[src/rtl/cache_miss_engine_if.sv]
// Cache-side miss/fill handshake plus the block memory request bus.
// The engine is the master; the cache controller and main memory sit on the slave side.
interface cache_miss_engine_if #(
   parameter int ADDR_WIDTH = 32,
   parameter int BLOCK_BITS = 256
);
   logic                  miss_valid;
   logic                  miss_ready;
   logic [ADDR_WIDTH-1:0] miss_addr;
   logic                  victim_dirty;
   logic [ADDR_WIDTH-1:0] victim_addr;
   logic [BLOCK_BITS-1:0] victim_data;
   logic                  fill_valid;
   logic                  fill_ready;
   logic [ADDR_WIDTH-1:0] fill_addr;
   logic [BLOCK_BITS-1:0] fill_data;
   logic                  mem_req;
   logic                  mem_rw;
   logic [ADDR_WIDTH-1:0] mem_addr;
   logic [BLOCK_BITS-1:0] mem_wdata;
   logic                  mem_ready;
   logic                  mem_resp;
   logic [BLOCK_BITS-1:0] mem_rdata;

   modport master (
      input  miss_valid, miss_addr, victim_dirty, victim_addr, victim_data,
      input  fill_ready, mem_ready, mem_resp, mem_rdata,
      output miss_ready, fill_valid, fill_addr, fill_data,
      output mem_req, mem_rw, mem_addr, mem_wdata
   );

   modport slave (
      output miss_valid, miss_addr, victim_dirty, victim_addr, victim_data,
      output fill_ready, mem_ready, mem_resp, mem_rdata,
      input  miss_ready, fill_valid, fill_addr, fill_data,
      input  mem_req, mem_rw, mem_addr, mem_wdata
   );
endinterface

[src/rtl/cache_miss_engine.sv]
// Single-miss engine: optional dirty-victim writeback, then block refill returned to the cache.
// A watchdog aborts any memory wait that exceeds TIMEOUT_CYCLES.
module cache_miss_engine #(
   parameter int ADDR_WIDTH     = 32,
   parameter int BLOCK_BITS     = 256,
   parameter int OFFSET_BITS    = 5,
   parameter int TIMEOUT_CYCLES = 64
) (
   input  logic                clk,
   input  logic                rst_n,
   cache_miss_engine_if.master bus,
   output logic                err,
   output logic [15:0]         refill_cnt,
   output logic [15:0]         wb_cnt
);
   localparam int WD_W = $clog2(TIMEOUT_CYCLES) + 1;
   localparam logic [ADDR_WIDTH-1:0] ALIGN_MASK =
      ~ADDR_WIDTH'((64'd1 << OFFSET_BITS) - 64'd1);

   typedef enum logic [2:0] {IDLE, WB_REQ, WB_WAIT, RF_REQ, RF_WAIT, FILL} state_e;

   state_e                state_q, state_d;
   logic [ADDR_WIDTH-1:0] miss_addr_q, miss_addr_d;
   logic                  mem_req_q, mem_req_d, mem_rw_q, mem_rw_d;
   logic [ADDR_WIDTH-1:0] mem_addr_q, mem_addr_d;
   logic [BLOCK_BITS-1:0] mem_wdata_q, mem_wdata_d;
   logic                  fill_valid_q, fill_valid_d;
   logic [ADDR_WIDTH-1:0] fill_addr_q, fill_addr_d;
   logic [BLOCK_BITS-1:0] fill_data_q, fill_data_d;
   logic                  err_q, err_d;
   logic [15:0]           refill_cnt_q, refill_cnt_d, wb_cnt_q, wb_cnt_d;
   logic [WD_W-1:0]       wd_q, wd_d;
   logic                  timeout;

   assign timeout        = (wd_q == WD_W'(TIMEOUT_CYCLES - 1));
   assign bus.miss_ready = (state_q == IDLE);

   always_ff @(posedge clk or negedge rst_n) begin
      if (!rst_n) state_q <= IDLE;
      else        state_q <= state_d;
   end

   always_comb begin
      state_d = state_q;
      unique case (state_q)
         IDLE:    if (bus.miss_valid) state_d = bus.victim_dirty ? WB_REQ : RF_REQ;
         WB_REQ:  if (bus.mem_ready) state_d = WB_WAIT;
         RF_REQ:  if (bus.mem_ready) state_d = RF_WAIT;
         // a response arriving on the timeout cycle still completes the phase
         WB_WAIT: if (bus.mem_resp) state_d = RF_REQ; else if (timeout) state_d = IDLE;
         RF_WAIT: if (bus.mem_resp) state_d = FILL;   else if (timeout) state_d = IDLE;
         FILL:    if (bus.fill_ready) state_d = IDLE;
         default: state_d = IDLE;
      endcase
   end

   always_comb begin
      miss_addr_d  = miss_addr_q;
      mem_req_d    = mem_req_q;
      mem_rw_d     = mem_rw_q;
      mem_addr_d   = mem_addr_q;
      mem_wdata_d  = mem_wdata_q;
      fill_valid_d = fill_valid_q;
      fill_addr_d  = fill_addr_q;
      fill_data_d  = fill_data_q;
      refill_cnt_d = refill_cnt_q;
      wb_cnt_d     = wb_cnt_q;
      err_d        = 1'b0;
      wd_d         = '0;
      unique case (state_q)
         IDLE: if (bus.miss_valid) begin
            miss_addr_d = bus.miss_addr & ALIGN_MASK;
            mem_req_d   = 1'b1;
            if (bus.victim_dirty) begin
               mem_rw_d    = 1'b1;
               mem_addr_d  = bus.victim_addr & ALIGN_MASK;
               mem_wdata_d = bus.victim_data;
            end else begin
               mem_rw_d   = 1'b0;
               mem_addr_d = bus.miss_addr & ALIGN_MASK;
            end
         end
         WB_REQ, RF_REQ: if (bus.mem_ready) mem_req_d = 1'b0;
         WB_WAIT: begin
            wd_d = wd_q + 1'b1;
            if (bus.mem_resp) begin
               if (wb_cnt_q != 16'hFFFF) wb_cnt_d = wb_cnt_q + 16'd1;
               mem_req_d  = 1'b1;
               mem_rw_d   = 1'b0;
               mem_addr_d = miss_addr_q;
            end else if (timeout) begin
               err_d = 1'b1;
            end
         end
         RF_WAIT: begin
            wd_d = wd_q + 1'b1;
            if (bus.mem_resp) begin
               if (refill_cnt_q != 16'hFFFF) refill_cnt_d = refill_cnt_q + 16'd1;
               fill_data_d  = bus.mem_rdata;
               fill_addr_d  = miss_addr_q;
               fill_valid_d = 1'b1;
            end else if (timeout) begin
               err_d = 1'b1;
            end
         end
         FILL: if (bus.fill_ready) fill_valid_d = 1'b0;
         default: ;
      endcase
   end

   always_ff @(posedge clk or negedge rst_n) begin
      if (!rst_n) begin
         miss_addr_q  <= '0;
         mem_req_q    <= 1'b0;
         mem_rw_q     <= 1'b0;
         mem_addr_q   <= '0;
         mem_wdata_q  <= '0;
         fill_valid_q <= 1'b0;
         fill_addr_q  <= '0;
         fill_data_q  <= '0;
         err_q        <= 1'b0;
         refill_cnt_q <= '0;
         wb_cnt_q     <= '0;
         wd_q         <= '0;
      end else begin
         miss_addr_q  <= miss_addr_d;
         mem_req_q    <= mem_req_d;
         mem_rw_q     <= mem_rw_d;
         mem_addr_q   <= mem_addr_d;
         mem_wdata_q  <= mem_wdata_d;
         fill_valid_q <= fill_valid_d;
         fill_addr_q  <= fill_addr_d;
         fill_data_q  <= fill_data_d;
         err_q        <= err_d;
         refill_cnt_q <= refill_cnt_d;
         wb_cnt_q     <= wb_cnt_d;
         wd_q         <= wd_d;
      end
   end

   assign bus.mem_req    = mem_req_q;
   assign bus.mem_rw     = mem_rw_q;
   assign bus.mem_addr   = mem_addr_q;
   assign bus.mem_wdata  = mem_wdata_q;
   assign bus.fill_valid = fill_valid_q;
   assign bus.fill_addr  = fill_addr_q;
   assign bus.fill_data  = fill_data_q;
   assign err            = err_q;
   assign refill_cnt     = refill_cnt_q;
   assign wb_cnt         = wb_cnt_q;
endmodule

[src/flat_wrapper.sv]
// flat-port wrapper written by rule: the top's interface ports become plain ports
module cache_miss_engine_flat 
#(
   parameter int ADDR_WIDTH     = 32,
   parameter int BLOCK_BITS     = 256,
   parameter int OFFSET_BITS    = 5,
   parameter int TIMEOUT_CYCLES = 64
)
  (clk, rst_n, err, refill_cnt, wb_cnt, bus_miss_valid, bus_miss_addr, bus_victim_dirty, bus_victim_addr, bus_victim_data, bus_fill_ready, bus_mem_ready, bus_mem_resp, bus_mem_rdata, bus_miss_ready, bus_fill_valid, bus_fill_addr, bus_fill_data, bus_mem_req, bus_mem_rw, bus_mem_addr, bus_mem_wdata);
  cache_miss_engine_if #(.ADDR_WIDTH(ADDR_WIDTH), .BLOCK_BITS(BLOCK_BITS)) bus_i ();
  input  logic clk;
  input  logic rst_n;
  output logic err;
  output logic [15:0] refill_cnt;
  output logic [15:0] wb_cnt;
  input wire logic [$bits(bus_i.miss_valid)-1:0] bus_miss_valid;
  input wire logic [$bits(bus_i.miss_addr)-1:0] bus_miss_addr;
  input wire logic [$bits(bus_i.victim_dirty)-1:0] bus_victim_dirty;
  input wire logic [$bits(bus_i.victim_addr)-1:0] bus_victim_addr;
  input wire logic [$bits(bus_i.victim_data)-1:0] bus_victim_data;
  input wire logic [$bits(bus_i.fill_ready)-1:0] bus_fill_ready;
  input wire logic [$bits(bus_i.mem_ready)-1:0] bus_mem_ready;
  input wire logic [$bits(bus_i.mem_resp)-1:0] bus_mem_resp;
  input wire logic [$bits(bus_i.mem_rdata)-1:0] bus_mem_rdata;
  output wire logic [$bits(bus_i.miss_ready)-1:0] bus_miss_ready;
  output wire logic [$bits(bus_i.fill_valid)-1:0] bus_fill_valid;
  output wire logic [$bits(bus_i.fill_addr)-1:0] bus_fill_addr;
  output wire logic [$bits(bus_i.fill_data)-1:0] bus_fill_data;
  output wire logic [$bits(bus_i.mem_req)-1:0] bus_mem_req;
  output wire logic [$bits(bus_i.mem_rw)-1:0] bus_mem_rw;
  output wire logic [$bits(bus_i.mem_addr)-1:0] bus_mem_addr;
  output wire logic [$bits(bus_i.mem_wdata)-1:0] bus_mem_wdata;
  assign bus_i.miss_valid = bus_miss_valid;
  assign bus_i.miss_addr = bus_miss_addr;
  assign bus_i.victim_dirty = bus_victim_dirty;
  assign bus_i.victim_addr = bus_victim_addr;
  assign bus_i.victim_data = bus_victim_data;
  assign bus_i.fill_ready = bus_fill_ready;
  assign bus_i.mem_ready = bus_mem_ready;
  assign bus_i.mem_resp = bus_mem_resp;
  assign bus_i.mem_rdata = bus_mem_rdata;
  assign bus_miss_ready = bus_i.miss_ready;
  assign bus_fill_valid = bus_i.fill_valid;
  assign bus_fill_addr = bus_i.fill_addr;
  assign bus_fill_data = bus_i.fill_data;
  assign bus_mem_req = bus_i.mem_req;
  assign bus_mem_rw = bus_i.mem_rw;
  assign bus_mem_addr = bus_i.mem_addr;
  assign bus_mem_wdata = bus_i.mem_wdata;
  cache_miss_engine #(.ADDR_WIDTH(ADDR_WIDTH), .BLOCK_BITS(BLOCK_BITS), .OFFSET_BITS(OFFSET_BITS), .TIMEOUT_CYCLES(TIMEOUT_CYCLES)) u_core (.clk(clk), .rst_n(rst_n), .bus(bus_i), .err(err), .refill_cnt(refill_cnt), .wb_cnt(wb_cnt));
endmodule
[config.mk]
export PLATFORM = ihp-sg13g2
export DESIGN_NAME = cache_miss_engine_flat
export DESIGN_NICKNAME = d
export VERILOG_FILES = /design/src/rtl/cache_miss_engine_if.sv /design/src/rtl/cache_miss_engine.sv /design/src/flat_wrapper.sv
export SDC_FILE = /design/constraint.sdc
export NUM_CORES = 1
export LEC_CHECK = 0
export ABC_AREA = 1
export BUFFER_PORTS_ARGS = -buffer_cell sg13g2_buf_2
export CORE_AREA = 18 18 386 389
export CTS_CLUSTER_DIAMETER = 30
export DETAILED_ROUTE_END_ITERATION = 7
export DIE_AREA = 0 0 404 407
export GPL_TIMING_DRIVEN = 0
export PLACE_DENSITY_LB_ADDON = 0.2
export SLEW_MARGIN = 15
export SYNTH_ARGS = -nofsm -noshare
export SYNTH_HDL_FRONTEND = slang
export SYNTH_SLANG_ARGS = --single-unit
[constraint.sdc]
create_clock -name clk -period 2.25 [get_ports clk]
set_input_delay 0.225 -clock clk [delete_from_list [all_inputs] [get_ports clk]]
set_output_delay 0.225 -clock clk [all_outputs]
set_load 0.02 [all_outputs]
# After elaboration in Yosys (flattened, before gate mapping)
# Index checks and enable logic that the tools add are counted.
# totals
regBits	644
out_inout_bits	613
word_cells	73
# classes
addsub	3
n_eq_ne	15
mux	27
reduce_logical	15
# op_table
cell	count
2-to-1 mux 32 bit	3
one-hot mux 32 bit (2 select lines)	1
adder 16 x 1 -> 16 bit, second input constant	2
inequality test 16 bit, second input constant	2
2-to-1 mux 3 bit	7
one-hot mux 3 bit (6 select lines)	1
AND reduction 3 bit	5
inequality test 2 bit, second input constant	7
2-to-1 mux 1 bit	10
AND reduction 4 bit	2
adder 7 x 1 -> 7 bit, second input constant	1
equality test 7 x 6 -> 1 bit, second input constant	1
2-to-1 mux 7 bit	1
equality test 3 x 2 -> 1 bit, second input constant	2
equality test 3 bit, second input constant	2
one-hot mux 1 bit (2 select lines)	2
AND reduction 2 bit	2
nonzero test 2 bit	2
OR reduction 2 bit	2
equality test 3 x 1 -> 1 bit, second input constant	1
zero test 3 bit	1
one-hot mux 1 bit (3 select lines)	1
nonzero test 3 bit	1
2-to-1 mux 2 bit	1

# Depth between registers and ports, before layout
# Gate-level depths: netlist of run 1.
# depth
depth_word	4
mapped_depth	14

# Worst setup path after synthesis of run 1
# Ideal clock, no wire load.
# synth_path
kind	reg2reg
from	register u_core.refill_cnt_q[0], in the netlist u_core.refill_cnt[0]
to	register u_core.refill_cnt_q[10], in the netlist u_core.refill_cnt[10]
setup_ps	119
arrival_time_ps	1620
required_ps	2131
setup_slack_ps	511
stages_incl_launch_ff	15
path_buffers	4
synth_period_minus_slack_ps	1739
cell_sequence	dfrbpq_1 buf_8 nand2_2 nor3_2 nand4_1 buf_2 nor3_2 nand4_1 nor3_2 nand3_1 buf_4 nand2_2 buf_8 nand2_2 nand2_2
# synth_between
elab_chain_cells	2
word_cells_on_any_way	3
# synth_lines
element	line	source
start: declaration	cache_miss_engine.sv:31	logic [15:0] refill_cnt_q, refill_cnt_d, wb_cnt_q, wb_cnt_d;
start signal: assignment	cache_miss_engine.sv:135	refill_cnt_q <= refill_cnt_d;
branches (longest 2 deep; another with adder 16 x 1 -> 16 bit)	-	
# Parallel ways; which one is timed is not known.
# A chain may end at the register's enable or synchronous reset.

# Worst setup path after layout of run 1
# layout_path
from	register u_core.refill_cnt_q[0], in the netlist u_core.refill_cnt[0]
to	register u_core.refill_cnt_q[13], in the netlist u_core.refill_cnt[13]
# The elaborated chain is that of the path after synthesis.

==> results of run 1 <==
## kinds of logic (layout without fill, tap and decap cells)
group                     count (synthesis)  count (layout)  share of synthesized area (%)
other                                     1              10                         0.0157
DFF                                     639             639                           67.8
AOI/OAI and AO/OA                       153             153                           3.04
and+or+nand+nor                         310             310                           5.45
xor gates and xnor gates                 15              15                          0.471
muxes                                   512             512                           20.1
buffers and inverters                   210            2518                           3.15
## power groups by stage
stage	combinational, mW	sequential, mW	clock (mW)
5_1_grt	15.5	25.0	22.8
3_3_place_gp	13.6	25.0	0
4_1_cts	14.6	24.6	22.2
6_report	14.7	24.7	22.2
3_5_place_dp	13.9	24.6	0
2_1_floorplan	4.16	27.1	0
## registers in the layout, indices dropped and copies added (netlist names)
name                   flops
u_core.bus.fill_data     256
u_core.bus.mem_wdata     256
u_core.bus.fill_addr      27
u_core.bus.mem_addr       27
u_core.miss_addr_q        27
u_core.refill_cnt         16
u_core.wb_cnt             16
u_core.wd_q                7
u_core.state_q             3
u_core.bus.fill_valid      1
u_core.bus.mem_req         1
u_core.bus.mem_rw          1
u_core.err                 1
## critical path: stages, from the launching register on
cell and delay [ns]:
dfrbpq_1 0.19, buf_8 0.08, nand2_2 0.07, nor3_2 0.11, nand4_1 0.19, buf_2 0.14, nor3_2 0.13, nand4_1 0.17
buf_1 0.11, buf_1 0.07, buf_1 0.07, buf_1 0.07, buf_1 0.06, buf_1 0.06, buf_1 0.07, buf_1 0.09
nor2_2 0.06, xnor2_1 0.09, nand3_1 0.11, nand2_2 0.05
## cells in the final DEF (no fill, tap or decap), types with 4 or more instances in the layout
cell	netlist	routed
inv_1	88	141
inv_2	0	48
nand2b_1	4	4
nand3_1	35	35
xor2_1	7	7
buf_4	5	8
xnor2_1	8	8
dlygate4sd3_1	0	537
dfrbpq_1	639	639
nor3_2	6	6
nor2b_1	7	7
nor2_1	102	101
buf_2	4	1190
buf_8	3	23
inv_4	0	8
o21ai_1	62	62
nand2_2	21	21
nor3_1	11	11
buf_1	110	320
mux2_1	512	512
buf_16	0	243
nand2_1	116	116
nand4_1	6	6
tielo	1	10
a21oi_1	86	86
## cells in the mapped netlist
master / n
a21oi_1: 86
buf_4: 5
xnor2_1: 8
xor2_1: 7
nand2_1: 116
nand2_2: 21
buf_2: 4
mux2_1: 512
nand2b_1: 4
o21ai_1: 62
nor2b_1: 7
buf_8: 3
nor3_2: 6
tielo: 1
dfrbpq_1: 639
inv_1: 88
nand4_1: 6
nand3_1: 35
nand3b_1: 2
buf_1: 110
a21o_1: 1
nor2_1: 102
nor3_1: 11
a221oi_1: 1
a22oi_1: 3
## layout make-up
cell class              instances  share of cell area, %
flip-flops and latches        639                   39.3
plain buffers                 122                   1.24
multi-input cells             990                   16.9
clock inverters               109                  0.910
clock buffers                 263                   14.4
repair buffers               1936                   26.5
tie cells                      10                 0.0912
inverters                      88                  0.602
## final timing paths
kind,from,end,slack [ns],depth (start not counted)
min in group asynchronous,rst_n,u_core.refill_cnt[2],0.31,2
min,bus_miss_addr[6],u_core.miss_addr_q[6],0.07,3
max,u_core.refill_cnt[0],u_core.refill_cnt[13],0.12,19
max reg2reg,u_core.refill_cnt[0],u_core.refill_cnt[13],0.12,19
max in group asynchronous,rst_n,u_core.bus.mem_wdata[250],0.70,7
min reg2reg,u_core.wd_q[0],u_core.wd_q[0],0.27,1
## what timing repair did
action                                 4_1_cts  5_1_grt
endpoints found under the hold margin      537        0
setup endpoints to repair                  118      113
gates resized for setup                      8       10
hold buffers                               537        0
setup buffers                               10        9
pin swaps                                    4        8
## per-layer routing
layer | track usage, % | up-vias | routed length [um]
Metal1 | - | 11300 | -
Metal2 | 31.9 | 11500 | 90300
Metal3 | 20.1 | 516 | 73500
Metal4 | 0.501 | 16 | 5000
Metal5 | 0 | - | 139
## stage by stage
| stage | worst slack [ns] | std cells | hold WS, ns |
|---|---|---|---|
| 2_1_floorplan | 0.511 | 1849 | 0.246 |
| 3_3_place_gp | -6.16 | 3024 | 0.259 |
| 3_5_place_dp | -0.245 | 3229 | 0.259 |
| 4_1_cts | 0.0161 | 4148 | 0.00485 |
| 5_1_grt | -0.0291 | 4157 | 0.00170 |
| 6_report | 0.122 | 4157 | 0.0691 |
==> impl_results.md, run 1 <==
- Part of the cycle the worst path needs: a little over nine tenths
- Syn-to-layout area delta: 72.3%
- Post-route ant nets: 0
- Setup Skew: 0.0171 ns
- Core Box Area: roughly 130,000 um^2
- Status: finished, violations left
- Register area share after synthesis: 67.8%
- CP endpoint kind: flop
- Syn Inst Count: 1,840
- Die ar.: 164,000 um^2
- Mean Syn Cell Area: 25.1 um^2
- Clock power share: 36.0%
- Slew at the pin closest to its max-slew limit: 0.329 ns
- Num CTS Buffers: 242
- Final Util: 59.0%
- Arrival time of the worst setup path: ~2.4 ns
- Placed Area: around 58,000 um^2
- Violated checks: fanout limit
- Area share of the largest cell type after synthesis: between 60 and 70%
- Pins over their fanout limit: 1
- Synth area leaders: dfrbpq_1, mux2_1, nand2_1
- Final Max Slew Viols: 0
- Power Dens Cells: 775 nW/um^2
- Final setup viols: 0
- P_int: 45.8 mW
- Antenna cells: 0
- Largest net degree at the start of global routing: 17
- Flop pwr share: 40.1%
- Crit start category: flop
- Die W: a little over 400 um
- GRT Total Usage: 12.8%
- Crit Path Class: flop to flop
- Max-cap viol count: 0
- Yosys top cell by area: dfrbpq_1
- CP required: around 2.5 ns
- Row Count: 97
- Global-route wire length before repair: 232,000 um
- Worst slew margin: 86.9%
- Final WL: around 170,000 um
- VDD IR-drop max: between 20,000 and 25,000 uV
- Share of cells above drive strength 1: 37.2%
- Initial antenna violation count: 6
- Root buf cell: buf_16
- Logic pwr share: 23.9%
- Max Freq: between 0.4 and 0.5 GHz
- Starting Density: 34.3%
- Post-route DRC: 0
- Number of global-route vias before repair: 25,000
- CTS tree: built
- Die Y: 407 um
- Drt initial violations: 1,332
- Shortest period the worst path allows: 2.13 ns
- Vias per cell: 5.61
- Synth Cell Area: 46,200 um^2
- Final setup TNS: 0 ns
- Final Cell Area: 79,600 um^2
- GP Congestion: 0.667
- Vias: 23,300
- Wire per inst: 40.6 um
- Fin. Hold Viols: 0
- Filler Cell Count: ~6,300
- Final nets: 4,612
- Max FO, Critical Path: 4
- Net Switching: 15.9 mW
- Worst hold path type: input port to flop
- Buffers on Ports: between 1,000 and 1,500
- H-tree lvl count: 5
- Final Power: 61.6 mW
- Synthesis Warnings: 1
- Number of tapcells: 0
- Post-DP HPWL: around 130,000 um
- Seq cells post-synth: 639
- Clock Pin Slew Worst Setup and Hold Paths: 0.02 ns
- CTS max path bufs: 4
- Register Area: 31,300 um^2
- Worst-Skew Late Latency: 0.42 ns
- Clk sink count: roughly 640
- Drt first pass iters: 4
- Netlist cell types: 25
- Global route overflow: 0
- I/O pin count: 1,196
- Net Sw Frac: about a quarter
- LEAKAGE: roughly 4400 nW
- Area of the multi-input gates: 13,400 um^2
No activity file was read; power rests on OpenSTA's default activity.
==> inputs of run 2 (changes only) <==
PLACE_DENSITY = 0.69   (was not set)
PLACE_DENSITY_LB_ADDON = not set   (was 0.2)
==> run 2 against run 1 <==
  * The flow still finishes with violations (fanout limit)
  * Critical endpoint is now u_core.wb_cnt[4]
  * Critical path depth fell by 5
  * Largest power group unchanged
  * Power rose by 2.8%
  * Clock power rose by 5%
  * Sequential power barely moved
==> impl_results.md, run 2 (same netlist as run 1, synthesis figures left out) <==
- Global route overflow: 0
- Die ar.: 164,000 um^2
- Clock Pin Slew Worst Setup and Hold Paths: 0.02 ns
- Num CTS Buffers: approximately 230
- CP endpoint kind: flop
- Reg2Reg Launch Point: u_core.wb_cnt[0]
- Hold Slack: 0.0834 ns
- Worst hold path cell count: 3
- Final WL: 181,000 um
- GRT Total Usage: 13.6%
- Largest net degree at the start of global routing: 17
- Area of the multi-input gates: approximately 13,000 um^2
- Part of the cycle the worst path needs: between 90% and 100%
- Number of global-route vias before repair: ~25,000
- Number of tapcells: 0
- Core Box Area: 135,000 um^2
- Status: finished, violations left
- DP Cell Count: 3,224
- Buffers on Ports: 1,175
- Worst r2r dst: u_core.wb_cnt[4]
- Row Count: 97
- Worst-Skew Late Latency: between 0.4 and 0.5 ns
- H-tree lvl count: 5
- Shortest period the worst path allows: 2.14 ns
- Min-delay src: bus_miss_addr[29]
- CTS tree: built
- Root buf cell: buf_16
- Syn-to-layout area delta: 73.2%
- Violated checks: fanout limit
- Wire per inst: 43.6 um
- Drt initial violations: 1,744
- CTS max path bufs: 4
- Initial antenna violation count: 7
- Slew at the pin closest to its max-slew limit: 0.350 ns
- Arrival time of the worst setup path: 2.42 ns
- Min-Delay Endpoint: u_core.miss_addr_q[29]
- GP Congestion: roughly 0.65
- Setup Skew: 0.0293 ns
- Max FO, Critical Path: 8
- Finished Layout Cells: ~4,100
- CP required: 2.53 ns
- Die Y: about 410 um
- Most frequent cells in the layout: buf_2, dfrbpq_1, dlygate4sd3_1
- RSZ-0062 raised after global routing: false
- Global-route wire length before repair: 246,000 um
- Most common cell after layout, fill and taps aside: buf_2
- Drt first pass iters: 5
- Pins over their fanout limit: 1
- VDD IR-drop max: 15,800 uV
- Metal2 WL: 96,900 um
- Crit Path Class: flop to flop
- Max Freq: 0.468 GHz
- Power Dens Cells: approximately 800 nW/um^2
- Post-route ant nets: 0
- Clk sink count: 639
- Starting Density: 34.3%
- Max-cap viol count: 0
- Final setup viols: 0
- Worst slew margin: 86.1%
- R2r setup slk: 0.11 ns
- Post-route DRC: 0
- Critical path startpoint: u_core.wb_cnt[0]
- Fin. Hold Viols: 0
- Crit start category: flop
- Filler Cell Count: a little under 6,000
- Metal4 routed WL: 7900 um
- Vias: around 25,000
- Share of cells above drive strength 1: 38.0%
- Post-DP HPWL: 123,000 um
- Metal3 wire length: 75,400 um
- Final Util: between 50 and 60%
- I/O pin count: ~1,200
- Final Max Slew Viols: 0
- Worst hold path type: input port to flop
- Die W: 404 um
- Vias per cell: 5.97
- Final nets: 4,583
- Register Area: 31,300 um^2
- LEAKAGE: 4450 nW
- Reg2reg path depth: 14
-- run 2: cell types whose count changed in the layout (fill, tap and decap cells not counted), sizes merged --
| cell | delta |
|---|---|
| buf | +4 |
| antennanp | +1 |
| dlygate4sd3 | +3 |
| inv | -18 |
-- run 2: area by class of cell --
type | count | share of cell area (%)
Antenna cell | 1 | 0.00680
Buffer | 122 | 1.24
Clock buffer | 284 | 15.1
Clock inverter | 91 | 0.791
Inverter | 88 | 0.599
Multi-Input combinational cell | 990 | 16.8
Sequential cell | 639 | 39.1
Tie cell | 10 | 0.0907
Timing Repair Buffer | 1922 | 26.3
-- run 2: per-layer routing --
| layer | vias to the layer above | track usage, % | share of wire (%) |
|---|---|---|---|
| Metal4 | 28 | 0.830 | 4.4 |
| Metal3 | 955 | 20.5 | 42 |
| Metal5 | - | 0.152 | 0.34 |
| Metal2 | 12500 | 34.6 | 54 |
| Metal1 | 11300 | - | - |
-- run 2: worst max-delay path: stages, from the launching register on --
cell	delay, ns
dfrbpq_1	0.18
buf_4	0.10
nand2_1	0.12
nor3_2	0.15
nand4_1	0.25
nor3_2	0.16
nand4_1	0.22
nor3_2	0.18
nand3_1	0.10
buf_2	0.11
nand2_1	0.06
buf_8	0.08
buf_1	0.17
nand2_1	0.08
nand2_1	0.06
-- run 2: worst max-delay path by stage --
| stage | end | depth (start not counted) |
|---|---|---|
| final | u_core.wb_cnt[4] | 14 |
| after global routing | u_core.wb_cnt[5] | 14 |
| after CTS | u_core.bus.fill_data[171] | 12 |
| after detailed placement | u_core.bus.fill_data[171] | 12 |
| after global placement | u_core.bus.fill_data[198] | 1 |
| after floorplan | u_core.refill_cnt[10] | 14 |
-- run 2: stage by stage --
| step | total power, mW | instance area, um^2 | TNS (ns) | setup slack [ns] |
|---|---|---|---|---|
| finish | 63.4 | 80000 | 0 | 0.111 |
| detailed placement | 38.3 | 58400 | -30.20 | -0.339 |
| floorplan | 31.3 | 46300 | 0 | 0.511 |
| CTS | 62.2 | 79900 | 0 | 0.00476 |
| global placement | 38.4 | 56900 | -3794.15 | -6.26 |
| global route | 64.9 | 80000 | 0 | 0.00338 |
-- run 2: repair_timing --
action                                 4_1_cts  5_1_grt
setup buffers                                2        5
setup endpoints to repair                  188      136
gates resized for setup                     13       13
hold buffers                               538        2
pin swaps                                    1        3
endpoints found under the hold margin      538        2
-- run 2: power by group --
part / total [mW] / switching, mW / internal [mW]
clock network: 23.4 / 6.09 / 17.3
logic: 15.0 / 8.44 / 6.52
registers: 25.0 / 2.27 / 22.8
total: 63.4 / 16.8 / 46.6
==> inputs of run 3 (changes only) <==
CORE_AREA = 18 18 393 396   (was 18 18 386 389)
DIE_AREA = 0 0 411 414   (was 0 0 404 407)
PLACE_DENSITY = 0.67   (was 0.69)
clock period = 2.7 ns   (was 2.25 ns; I/O delays follow)
==> run 3 against run 2 <==
  * The flow still finishes with violations (fanout limit)
  * First-iteration DRC count grew 0.57%
  * Utilization decreased by 3.4 points
  * Sequential share of layout area rose by 0.81 points
  * Maximum frequency decreased by 13%
  * Count of clock-buffer cells in the layout is 13 lower
  * Critical path type unchanged
  * Critical endpoint is now u_core.bus.fill_data[138]
  * Largest power group unchanged
  * Highest routed layer unchanged
==> impl_results.md, run 3 (same netlist as run 1, synthesis figures left out) <==
- Worst slew margin: 85.4%
- H-tree lvl count: 5
- Violated checks: fanout limit
- Drt initial violations: between 1,500 and 2,000
- CP endpoint kind: flop
- Row Count: a little under 100
- Crit start category: flop
- Final WL: around 180,000 um
- Worst-Skew Late Latency: 0.41 ns
- Buffers on Ports: 1,175
- Post-route ant nets: 0
- Max-cap viol count: 0
- Power Dens Cells: 664 nW/um^2
- Most frequent cells in the layout: buf_2, dfrbpq_1, mux2_1
- Final Power: 52.0 mW
- I/O pin count: approximately 1,200
- Core Box Area: 140,000 um^2
- Final nets: 4,510
- CTS max path bufs: 4
- Share of cells above drive strength 1: 38.1%
- Clock Pin Slew Worst Setup and Hold Paths: around 0.02 ns
- Filler Cell Count: 6,664
- Shortest period the worst path allows: 2.47 ns
- Largest net degree at the start of global routing: 17
- Syn-to-layout area delta: 69.7%
- Status: finished, violations left
- Part of the cycle the worst path needs: 91.4%
- Area of the multi-input gates: 13,400 um^2
- GP Congestion: approximately 0.67
- Worst hold path type: input port to flop
- Post-DP HPWL: 129,000 um
- Most common cell after layout, fill and taps aside: buf_2
- CTS tree: built
- Post-route DRC: 0
- DP Cell Count: 3,226
- Finished Layout Cells: roughly 4,100
- Final setup TNS: 0 ns
- Max FO, Critical Path: 8
- Arrival time of the worst setup path: around 2.7 ns
- LEAKAGE: about 4800 nW
- Wire per inst: roughly 44 um
- Slew at the pin closest to its max-slew limit: around 0.37 ns
- Die W: between 400 and 500 um
- Drt first pass iters: 5
- Fin. Hold Viols: 0
- Crit Path Class: flop to flop
- Starting Density: 33.0%
- Global route overflow: 0
- Final Max Slew Viols: 0
- Die ar.: 170,000 um^2
- Final setup viols: 0
- VDD IR-drop max: 11,500 uV
- Die Y: a little over 400 um
- Initial antenna violation count: 10
- Number of tapcells: 0
- Pins over their fanout limit: 1
- Clk sink count: 639
- Vias: 24,300
- Register Area: 31,300 um^2
- Global-route wire length before repair: around 240,000 um
- Root buf cell: buf_16
- Setup Skew: 0.0215 ns
- Number of global-route vias before repair: about 25,000
- CP required: 2.96 ns
- Post-CTS setup buffer count: 0
- Vias per cell: just under 6
- GRT Total Usage: 12.9%
- Num CTS Buffers: 239
- Max Freq: 0.405 GHz
==> run 3: cell types whose count changed in the layout (fill, tap and decap cells not counted), moves of 5 or more <==
cell           change
buf_8              -9
inv_4              -5
inv_1             +13
inv_2             +19
buf_2             -18
dlygate4sd3_1     -80
buf_1             +17
==> run 3: power by group <==
group	internal [mW]	total [mW]	switching, mW
sequential	19.0	20.8	1.80
combinational	5.36	12.3	6.93
clock	14.0	19.0	5.01
total	38.3	52.0	13.7
==> run 3: metrics by stage <==
stage	worst slack, ns	util [%]	instance area [um^2]	hold WS, ns
CTS	0.0838	55.9	78300	0.000230
finish	0.233	55.9	78400	0.0669
global placement	-6.08	40.6	56900	0.259
floorplan	0.961	-	46300	0.246
global route	-0.0524	55.9	78400	-0.000842
detailed placement	0.0659	41.7	58400	0.260
==> run 3: worst max-delay path, cell delays in order (launching register included) <==
cell and delay, ns:
dfrbpq_1 0.17, buf_1 0.07, buf_1 0.16, nand3_1 0.16
nor2_1 0.09, buf_2 0.16, buf_1 0.19, buf_2 0.24
buf_1 0.27, buf_1 0.18, buf_1 0.33, mux2_1 0.30
==> run 3: final cells by class <==
cell class / instances / share of cell area (%)
tie: 10 / 0.0926
timing repair buffer: 1837 / 25.1
clock buffer: 271 / 14.9
multi-input combinational: 990 / 17.1
sequential: 639 / 39.9
antenna: 3 / 0.0208
inverter: 88 / 0.611
clock inverter: 118 / 1.00
buffer: 122 / 1.25
==> run 3: layer usage <==
layer | part of all wire (%) | global-route usage, % | vias to the layer above | wire length [um]
Metal5 | 0.078 | 0.146 | - | 141
Metal4 | 5.1 | 0.814 | 20 | 9210
Metal3 | 42 | 19.5 | 1012 | 74700
Metal2 | 53 | 32.6 | 12100 | 95500
Metal1 | - | - | 11200 | -
==> run 3: timing repair <==
item                                   CTS  global route
hold buffers                           458             2
endpoints found under the hold margin  458             2
setup endpoints to repair                0            80
resized for setup                        0             1
==> run 3: worst paths after layout <==
check,depth (start not counted),to,slack [ns],from
setup / recovery,11,u_core.bus.fill_data[138],0.23,u_core.state_q[2]
hold / removal,2,u_core.bus.mem_wdata[206],0.07,bus_victim_data[206]
setup reg to reg,11,u_core.bus.fill_data[138],0.23,u_core.state_q[2]
hold reg to reg,1,u_core.wd_q[0],0.26,u_core.wd_q[0]
max in group asynchronous,6,u_core.bus.fill_data[48],1.12,rst_n
min in group asynchronous,3,u_core.bus.mem_wdata[175],0.48,rst_n
